[config.mk]
export PLATFORM = asap7
export DESIGN_NAME = alu_arbiter
export DESIGN_NICKNAME = d
export VERILOG_FILES = /design/src/rtl/alu_arbiter_pkg.sv /design/src/rtl/alu_arbiter_alu.sv /design/src/rtl/alu_arbiter.sv
export SDC_FILE = /design/constraint.sdc
export NUM_CORES = 1
export LEC_CHECK = 0
export ABC_AREA = 1
export BUFFER_PORTS_ARGS = -buffer_cell BUFx3_ASAP7_75t_R
export CAP_MARGIN = 20
export CORE_MARGIN = 2
export CORE_UTILIZATION = 40
export CORNER = TC
export DETAILED_ROUTE_END_ITERATION = 7
export GPL_TIMING_DRIVEN = 0
export PLACE_DENSITY = 0.66
export SLEW_MARGIN = 15
export SYNTH_ARGS = -nofsm -noshare
export SYNTH_HDL_FRONTEND = slang
export SYNTH_SLANG_ARGS = --single-unit
[constraint.sdc]
# times in ps, capacitances in fF
create_clock -name clk -period 1009 [get_ports clk]
set_clock_uncertainty 5 [all_clocks]
set_input_delay 100.9 -clock clk [delete_from_list [all_inputs] [get_ports clk]]
set_output_delay 100.9 -clock clk [all_outputs]
set_load 3 [all_outputs]
[src/rtl/alu_arbiter_pkg.sv]
// rtl/alu_arbiter_pkg.sv - shared ALU select encodings and helpers for alu_arbiter
package alu_arbiter_pkg;

    typedef enum int {
        ALU_ADD   = 0,
        ALU_SUB   = 1,
        ALU_AND   = 2,
        ALU_OR    = 3,
        ALU_XOR   = 4,
        ALU_SLT   = 5,
        ALU_SLTU  = 6,
        ALU_SLL   = 7,
        ALU_SRL   = 8,
        ALU_SRA   = 9,
        ALU_COPY1 = 10
    } alu_op_e;

    localparam int LAST_VALID_SEL = 10;

    // Codes above the last encoding produce a zero result and raise rsp_err.
    function automatic logic sel_undefined(input int sel);
        return sel > LAST_VALID_SEL;
    endfunction

endpackage

[src/rtl/alu_arbiter_alu.sv]
// rtl/alu_arbiter_alu.sv - combinational ALU shared by both requesters
module alu_arbiter_alu
    import alu_arbiter_pkg::*;
#(
    parameter int DATA_W = 32,
    parameter int SEL_W  = 4
) (
    input  logic [DATA_W-1:0] op1,
    input  logic [DATA_W-1:0] op2,
    input  logic [SEL_W-1:0]  sel,
    output logic [DATA_W-1:0] result
);

    localparam int SH_W = $clog2(DATA_W);

    logic [SH_W-1:0] shamt;
    logic            lt_signed;
    logic            lt_unsigned;

    assign shamt       = op2[SH_W-1:0];
    assign lt_signed   = $signed(op1) < $signed(op2);
    assign lt_unsigned = op1 < op2;

    always_comb begin
        result = '0;
        case (int'(sel))
            ALU_ADD:   result = op1 + op2;
            ALU_SUB:   result = op1 - op2;
            ALU_AND:   result = op1 & op2;
            ALU_OR:    result = op1 | op2;
            ALU_XOR:   result = op1 ^ op2;
            ALU_SLT:   result = {{(DATA_W-1){1'b0}}, lt_signed};
            ALU_SLTU:  result = {{(DATA_W-1){1'b0}}, lt_unsigned};
            ALU_SLL:   result = op1 << shamt;
            ALU_SRL:   result = op1 >> shamt;
            ALU_SRA:   result = $signed(op1) >>> shamt;
            ALU_COPY1: result = op1;
            default:   result = '0;
        endcase
    end

endmodule

[src/rtl/alu_arbiter.sv]
// rtl/alu_arbiter.sv - two-requester arbiter around one ALU with a registered response slot
// Define ALU_ARBITER_RR_EN for round-robin arbitration; fixed priority (requester 0) otherwise.
module alu_arbiter
    import alu_arbiter_pkg::*;
#(
    parameter int DATA_W = 32,
    parameter int SEL_W  = 4
) (
    input  logic                  clk,
    input  logic                  rst,
    input  logic [1:0]            req_valid,
    output logic [1:0]            req_ready,
    input  logic [2*DATA_W-1:0]   req_op1,
    input  logic [2*DATA_W-1:0]   req_op2,
    input  logic [2*SEL_W-1:0]    req_sel,
    output logic [1:0]            rsp_valid,
    input  logic [1:0]            rsp_ready,
    output logic [DATA_W-1:0]     rsp_data,
    output logic                  rsp_err
);

    typedef enum logic {
        S_IDLE = 1'b0,
        S_HOLD = 1'b1
    } state_e;

    state_e              state;
    state_e              state_next;
    logic                owner;
    logic                grant;
    logic                slot_free;
    logic                accept;
    logic [DATA_W-1:0]   alu_op1;
    logic [DATA_W-1:0]   alu_op2;
    logic [SEL_W-1:0]    alu_sel;
    logic [DATA_W-1:0]   alu_result;

`ifdef ALU_ARBITER_RR_EN
    logic last;

    // On contention the requester that was not served last wins.
    always_comb begin
        grant = ~req_valid[0];
        if (&req_valid) begin
            grant = ~last;
        end
    end

    always_ff @(posedge clk) begin
        if (rst) begin
            last <= 1'b1;
        end else if (accept) begin
            last <= grant;
        end
    end
`else
    assign grant = ~req_valid[0];
`endif

    assign slot_free = (state == S_IDLE) || rsp_ready[owner];
    assign accept    = !rst && slot_free && req_valid[grant];
    assign req_ready = {grant, ~grant} & {2{accept}};

    assign alu_op1 = grant ? req_op1[2*DATA_W-1:DATA_W] : req_op1[DATA_W-1:0];
    assign alu_op2 = grant ? req_op2[2*DATA_W-1:DATA_W] : req_op2[DATA_W-1:0];
    assign alu_sel = grant ? req_sel[2*SEL_W-1:SEL_W]   : req_sel[SEL_W-1:0];

    alu_arbiter_alu #(
        .DATA_W (DATA_W),
        .SEL_W  (SEL_W)
    ) u_alu (
        .op1    (alu_op1),
        .op2    (alu_op2),
        .sel    (alu_sel),
        .result (alu_result)
    );

    // A drain and a new accept in the same cycle keep the slot in HOLD with no bubble.
    always_comb begin
        state_next = state;
        if (accept) begin
            state_next = S_HOLD;
        end else if (state == S_HOLD && rsp_ready[owner]) begin
            state_next = S_IDLE;
        end
    end

    always_ff @(posedge clk) begin
        if (rst) begin
            state    <= S_IDLE;
            owner    <= 1'b0;
            rsp_data <= '0;
            rsp_err  <= 1'b0;
        end else begin
            state <= state_next;
            if (accept) begin
                owner    <= grant;
                rsp_data <= alu_result;
                rsp_err  <= sel_undefined(int'(alu_sel));
            end
        end
    end

    assign rsp_valid = (state == S_HOLD) ? {owner, ~owner} : 2'b00;

endmodule

==> run metrics, run 1 <==
All-Layer GR Usage 12.8%; Total Nets Final 2584; reg2reg setup slack 597 ps; Row Count 86; WL M3 3820 um; normalized max-slew margin 57.0%; average wire per cell in the routed design 3.23 um; Yosys reg bits 35; total global routing overflow 0; drt via density 8.31; Hold Crit Start rsp_data[11]; mapped cell area 223 um^2; endpoints failing hold 0; reg2reg start owner; Core Box Area 547 um^2; worst reg-to-reg path cell count 12; WHS 61.6 ps; post-synthesis adder-cell area fraction 0.359%; clk buf depth 2; ant diodes 0; clock sink count 35; DRC Markers 0; Max-Cap Viols 0; crit path to rsp_data[18]; # Post-CTS Setup Buffers 0; Tightest Pin Transition 138 ps; Post-CTS Hold Buffers 0; register area 10.2 um^2; I/O Buffers 177; die height 27.6 um; sequential area share after synthesis 4.57%; Final HPWL DP 7380 um; wl on M2 2600 um; Final ANT Viol Nets 0; root buffer cell BUFx8; Mapped Cells 2256; Max Clock Freq 1760 MHz; Lkg Pwr 193 nW; Layout area overhead 9.71%; worst skew pair latency 48 ps; syn avg cell area 0.0990 um^2; YS warnings 1; post-layout min period 570 ps; RR Endpoint rsp_data[26]; CTS H-tree lvls 2; Routed Wire Length 8450 um; Tot Pwr 0.473 mW; largest net degree at the start of global routing 12; RSZ-0062 raised after global routing false; power density over the cells 1930 nW/um^2; GPL Wtd Cong 0.703; fill cell instance count of the final layout 2928; share of layout cells above drive strength 1 20.2%; largest family of logic cells by synthesized area compound AO/OA/AOI/OAI gates; Max IR drop VDD 635 uV; Setup TNS 0 ps; status complete, no violations; DR vias 21700; Synth Flop Type DFFHQNx1; WL M4 1680 um; crit-path max FO 11; die area 763 um^2; WP data arrival 601 ps; Hold Crit Class reg2reg; DR iter-0 viols 325; net count after synthesis 2400; crit share post-route 56.5%; area of the multi-input gates 191 um^2; Num CTS Buffers 5; CP Launch Type primary input; post_cts resized 0; Worst-path clk slew 14 ps; top-level I/O count 179; xor/xnor share of the synthesized area 3.73%; Critical Path Source req_valid[0]; Critical Path RT 1040 ps; first-pass GRT wire length 11900 um; asr flop ratio synth 0%; final max-slew violation count 0; die width 27.6 um; post-synthesis compound-gate area fraction 46.8%; CTS tree built; Crit. End Element register; vias in the first global route 18900; Final setup viols 0; simple-gate share of the synthesized area 34.6%; initial core utilization 40.9%; CP Class in2reg; Initial DRT Pass Iterations 4; Netlist cell types 42
per-stage QoR:
stage               worst slack [ps]  area (um^2)  util (%)  std cells
floorplan                        477          223         -       2256
global placement                 400          244      44.6       2605
detailed placement               397          244      44.6       2605
CTS                              456          245      44.8       2613
global route                     433          245      44.8       2613
finish                           439          245      44.8       2613
cell type report:
cell class | count | area share, %
buffer | 86 | 3.42
clock buffer | 8 | 0.482
inverter | 313 | 5.67
multi-input combinational | 1822 | 77.9
sequential | 35 | 4.17
tap | 172 | 2.05
timing repair buffer | 177 | 6.32
critical path, cell delays in order:
cell,delay [ps]
BUFx6f,17
BUFx12f,22
BUFx12f,23
NAND2x1,18
OAI21x1,44
BUFx2,57
BUFx3,46
FAx1,44
OAI21x1,30
AOI21x1,35
AOI21x1,36
OAI21x1,33
AOI21x1,15
XOR2x2,35
AOI21x1,13
AOI21x1,15
where the power goes:
group	internal (mW)	switching, mW
clock network	0.0214	0.0152
logic	0.126	0.261
registers	0.0469	0.00229
routing by layer:
| layer | vias up | track usage [%] | part of all wire (%) |
|---|---|---|---|
| M1 | 7823 | - | - |
| M2 | 11500 | 27.0 | 31 |
| M3 | 2128 | 24.7 | 45 |
| M4 | 253 | 7.49 | 20 |
| M5 | 12 | 3.16 | 4.0 |
| M6 | 2 | 0.0480 | 0.11 |
| M7 | - | 0.0512 | 0.036 |
cell usage after synthesis (all sizes together), types with 12 or more instances:
master	number	area, um^2
NAND2	440	39.0
AOI21	335	39.1
INV	313	13.9
OAI21	302	35.2
NOR2	230	20.8
AO21	193	16.9
BUF	86	8.37
AND2	59	5.22
OA21	55	5.61
DFFHQN	35	10.2
XOR2	31	4.97
AND3	24	2.10
NAND3	24	3.85
NOR3	24	3.85
XNOR2	21	3.37
OAI22	15	2.19
OR3	13	1.14
AOI22	12	1.75
worst min-delay path by stage:
stage,to,slack [ps],cells past startpoint
6_report,rsp_data[11],62,2
5_1_grt,rsp_data[29],64,2
4_1_cts,rsp_data[31],62,2
3_5_place_dp,rsp_data[31],62,2
3_3_place_gp,rsp_data[20],61,2
2_1_floorplan,rsp_data[29],59,2
layout by cell type, fill, tap and decap left out, drive strengths merged, types with 7 or more instances in the layout:
cell / instances
NAND2: 440
BUF: 271
AO21: 193
OR3: 13
XOR2: 31
AOI211: 7
AND2: 59
INV: 313
XNOR2: 21
NOR3: 24
AOI21: 335
AND3: 24
OA21: 55
DFFHQN: 35
AOI22: 12
OR2: 11
NAND3: 24
NOR2: 230
OAI22: 15
OAI21: 302
registers in the layout, summed over array words and instances, names as in the netlist:
name      count
rsp_data     32
owner         1
rsp_err       1
state         1
logic make-up (layout without fill, tap and decap cells):
kind of cell    after synthesis  count (layout)
compound gates              937             937
simple gates                828             828
buf+inv                     399             584
xor+xnor                     52              52
flops                        35              35
fa+ha+maj                     5               5
Note: power is estimated with default switching activity, not from simulation.
==> run 2: changes to the inputs <==
--- a/config.mk
+++ b/config.mk
@@ -5,7 +5,7 @@
 export SDC_FILE = /design/constraint.sdc
 export NUM_CORES = 1
 export LEC_CHECK = 0
-export ABC_AREA = 1
+export ABC_AREA = 0
 export BUFFER_PORTS_ARGS = -buffer_cell BUFx3_ASAP7_75t_R
 export CAP_MARGIN = 20
 export CORE_MARGIN = 2
==> constraint.sdc (replaced) <==
# times in ps, capacitances in fF
create_clock -name clk -period 530 [get_ports clk]
set_clock_uncertainty 5 [all_clocks]
set_input_delay 53 -clock clk [delete_from_list [all_inputs] [get_ports clk]]
set_output_delay 53 -clock clk [all_outputs]
set_load 3 [all_outputs]
==> run 2 against run 1 <==
Net effect: via count rose by 5.1%; sequential cell count stayed put; largest cell class unchanged; cell count shrank 9.6%; first-iteration DRC count up 86%; critical path type unchanged.
==> run metrics, run 2 <==
status complete, no violations; wl on M2 2770 um; total global routing overflow 0; top cells by count, synth AO21x1, AND2x2, NAND2x1; Mapped Cells 1999; pre-CTS setup slack -80.4 ps; Max-Cap Viols 0; die area 731 um^2; Routed Wire Length 9230 um; Final setup viols 0; average wire per cell in the routed design 3.91 um; I/O Buffers 176; Row Count 84; WP data arrival 549 ps; DR vias 22800; Core Box Area 521 um^2; worst skew pair latency 46 ps; Total Nets Final 2339; Lkg Pwr 195 nW; top-level I/O count 179; net count after synthesis 2143; Netlist cell types 51; ant diodes 0; Finished Cell Area 235 um^2; Biggest register rsp_data; PnR worst setup slack 6.33 ps; sequential area share after synthesis 4.81%; syn avg cell area 0.106 um^2; CTS tree built; mapped cell area 212 um^2; asr flop ratio synth 0%; largest net degree at the start of global routing 20; first-pass GRT wire length 12600 um; YS warnings 1; CP Launch Type primary input; power density over the cells 3780 nW/um^2; max reg flops 32; clk buf depth 2; Hold Crit Class in2reg; Yosys reg bits 35; most common cell after layout, fill and taps aside AO21x1; Final ANT Viol Nets 0; GPL Wtd Cong 0.757; Num CTS Buffers 5; Initial DRT Pass Iterations 4; Worst-path clk slew 13 ps; normalized max-slew margin 63.2%; crit share post-route 98.8%; Yosys top cell area share 10.0%; CP Class in2reg; final max-slew violation count 0; CTS H-tree lvls 2; root buffer cell BUFx8; Max Clock Freq 1910 MHz; most frequent cell after synthesis AO21x1; die height 27.0 um; share of layout cells above drive strength 1 46.2%; Synth Flop Type DFFHQNx1; RSZ-0062 raised after global routing true; DR iter-0 viols 603; DRC Markers 0; Max IR drop VDD 1790 uV; WL M4 2130 um; vias in the first global route 19100; ranking of synthesized cells by area AO21x1, AND2x2, NAND2x1; Crit. End Element register; initial core utilization 40.8%; Critical Path RT 556 ps; crit-path max FO 20; post-layout min period 524 ps; leading area contributor after synthesis AO21x1; post-placement cell area 233 um^2; Tightest Pin Transition 118 ps; WL M3 3830 um; clock sink count 35; most frequent cells in the layout AO21x1, AND2x2, BUFx3, NAND2x1, OA21x2; drt via density 9.66; die width 27.0 um; Final HPWL DP 7800 um; All-Layer GR Usage 14.2%; endpoints failing hold 0; Layout area overhead 10.8%
run 2: per-layer routing:
metal  vias up  part of all wire, %  track usage, %
M7           -                    0               0
M6           0                 0.53           0.159
M5          40                  4.8            3.98
M4         401                   23            10.6
M3        2814                   42            25.5
M2       11800                   30            29.9
M1        7763                    -               -
run 2: cells by family (layout without fill, tap and decap cells):
family                     count (synthesis)  count (layout)  synth area share (%)
buffers and inverters                    222             417                  7.59
adders and majority gates                 22              22                  1.43
xor gates and xnor gates                  86              86                  6.51
DFF                                       35              35                  4.81
AOI/OAI and AO/OA                        800             800                  44.1
and+or+nand+nor                          834             834                  35.6
run 2: final timing paths:
kind / start / to / slack, ps / depth (start not counted)
setup / recovery: req_valid[0] / rsp_data[30] / 6 / 17
hold / removal: rst / rsp_data[14] / 33 / 2
setup reg to reg: owner / rsp_data[25] / 130 / 10
hold reg to reg: rsp_data[14] / rsp_data[14] / 54 / 1
run 2: per-stage QoR:
step	TNS [ps]	cells	hold slack [ps]	power [mW]	utilization, %
floorplan	-18.7	1999	51.3	0.653	-
CTS	0	2355	33.1	0.868	45.1
finish	0	2362	33.2	0.889	45.2
global route	-3.04	2362	35.6	0.902	45.2
detailed placement	-657	2343	53.6	0.809	44.8
global placement	-635	2343	53.5	0.806	44.8
run 2: what timing repair did:
action | 4_1_cts | 5_1_grt
endpoints found under the setup margin | 7 | 7
gates cloned | 0 | 0
hold endpoints to repair | 0 | 0
hold buffers | 0 | 0
pin swaps | 11 | 9
resized for setup | 2 | 4
setup buffers | 7 | 10
run 2: final cells by class:
| cell class | count | area (um^2) |
|---|---|---|
| fill | 2745 | 285 |
| multi-input combinational | 1742 | 186 |
| timing repair buffer | 193 | 16.9 |
| buffer | 143 | 12.8 |
| sequential | 35 | 10.2 |
| tap | 168 | 4.90 |
| inverter | 75 | 3.40 |
| clock buffer | 6 | 0.948 |
run 2: report_power, final:
group	leakage [nW]	switching (mW)	internal (mW)
Clock	1.26	0.0240	0.0339
Combinational	186	0.410	0.327
Sequential	7.91	0.00329	0.0904
run 2: critical path, stage by stage:
cell	delay, ps
BUFx12f	17
AND2x4	20
AOI21x1	21
INVx2	14
BUFx6f	22
BUFx12f	23
FAx1	45
OR2x2	35
OA211x2	27
AO211x2	26
AO32x2	36
AOI221x1	38
OR3x1	53
AO21x1	30
OR4x1	39
AND5x1	25
AOI221x1	16
==> run 3: changes to the inputs <==
==> constraint.sdc (replaced) <==
# times in ps, capacitances in fF
create_clock -name clk -period 670 [get_ports clk]
set_clock_uncertainty 5 [all_clocks]
set_input_delay 67 -clock clk [delete_from_list [all_inputs] [get_ports clk]]
set_output_delay 67 -clock clk [all_outputs]
set_load 3 [all_outputs]
==> run 3 against run 2 <==
Net effect: hold slack better by 12 ps; setup slack better by 36 ps; sequential cell count is the same; die area unchanged; utilization fell by 0.28 points; register-to-register slack improved by 140 ps; via count barely moved; first-iteration DRC count grew 14%.
==> run metrics, run 3 (synthesis results as in run 2) <==
Post-CTS Hold Buffers 0; RSZ-0062 raised after global routing false; slowest stage delay, CP 51 ps; Worst-path clk slew 15 ps; ant diodes 0; clock sink count 35; Total Nets Final 2326; DR iter-0 viols 690; Max IR drop VDD 956 uV; WL M3 3850 um; crit-path max FO 11; Layout area overhead 10.1%; max reg flops 32; clk buf depth 2; final max-slew violation count 0; root buffer cell BUFx8; Final HPWL DP 7810 um; GPL Wtd Cong 0.777; CP max-delay cell OR3x1; Tightest Pin Transition 123 ps; top routing layer used M7; DR vias 22800; Tot Pwr 0.709 mW; Biggest register rsp_data; top-level I/O count 179; normalized max-slew margin 61.6%; share of layout cells above drive strength 1 45.8%; vias in the first global route 19200; status complete, no violations; WL M4 2040 um; Critical Path RT 696 ps; post_cts resized 0; CTS H-tree lvls 2; Lkg Pwr 193 nW; CP Launch Type primary input; Routed Wire Length 9220 um; Max Clock Freq 1590 MHz; Final ANT Viol Nets 0; endpoints failing hold 0; die width 27.0 um; post-placement cell area 233 um^2; total global routing overflow 0; Hold Crit Class in2reg; worst skew pair latency 47 ps; Setup TNS 0 ps; Core Box Area 521 um^2; Worst Path Buf+Inv 5; die height 27.0 um; average wire per cell in the routed design 3.92 um; most frequent cells in the layout AO21x1, AND2x2, BUFx3, NAND2x1, OA21x2; CTS tree built; initial core utilization 40.8%; most common cell after layout, fill and taps aside AO21x1; cell family with most CP delay compound AO/OA/AOI/OAI gates; crit share post-route 93.7%; Num CTS Buffers 5; All-Layer GR Usage 14.3%; wl on M2 2860 um; first-pass GRT wire length 12700 um; Final setup viols 0; CP most frequent cell BUFx3; post-layout min period 627 ps; Max-Cap Viols 0; Row Count 84; Initial DRT Pass Iterations 5; WP data arrival 654 ps; DRC Markers 0; power density over the cells 3030 nW/um^2; CP Class in2reg; Critical Path, Cell by Cell BUFx12f > AND2x2 > AOI21x1 > INVx2 > BUFx3 > BUFx3 > BUFx3 > FAx1 > OR2x2 > OA211x2 > AO211x2 > AO32x2 > AOI221x1 > OR3x1 > AO21x1 > OR4x1 > AND5x1 > AOI221x1; # Post-CTS Setup Buffers 0; drt via density 9.70; I/O Buffers 176; die area 731 um^2; Crit. End Element register; Finished Cell Area 234 um^2; largest net degree at the start of global routing 12
## run 3: cell types whose count changed in the layout (fill, tap and decap cells not counted), sizes merged
cell	change
BUF	-11
## run 3: metal layers
layer	vias to the layer above	global-route usage, %
M6	6	0
M3	2713	25.8
M7	-	0.175
M1	7738	-
M2	11900	30.3
M4	391	10.5
M5	40	3.56
## run 3: stage by stage
step	setup WS (ps)	instances	utilization, %	hold slack [ps]
final	42.5	2351	44.9	45.6
after global routing	29.3	2351	44.9	46.2
after CTS	55.8	2351	44.9	45.7
after detailed placement	4.86	2343	44.7	53.9
after global placement	7.95	2343	44.7	53.5
after floorplan	82.9	1999	-	51.3
## run 3: final cells by class
type	count	area, um^2
Clock buffer	8	1.22
Timing Repair Buffer	176	15.4
Sequential cell	35	10.2
Tap cell	168	4.90
Fill cell	2817	287
Inverter	75	3.35
Multi-Input combinational cell	1742	186
Buffer	147	12.8
## run 3: power by group
part / switching (mW) / internal (mW) / leakage (nW) / total (mW)
Clock: 0.0206 / 0.0345 / 1.64 / 0.0551
Combinational: 0.324 / 0.255 / 183 / 0.579
Sequential: 0.00258 / 0.0715 / 7.91 / 0.0740
Total: 0.347 / 0.361 / 193 / 0.709
## run 3: worst paths after layout
check	depth (start not counted)	start	end	slack [ps]
setup / recovery	18	req_valid[0]	rsp_data[30]	43
hold / removal	2	rst	rsp_data[3]	46
setup reg to reg	10	owner	rsp_data[25]	267
hold reg to reg	1	rsp_data[3]	rsp_data[3]	54
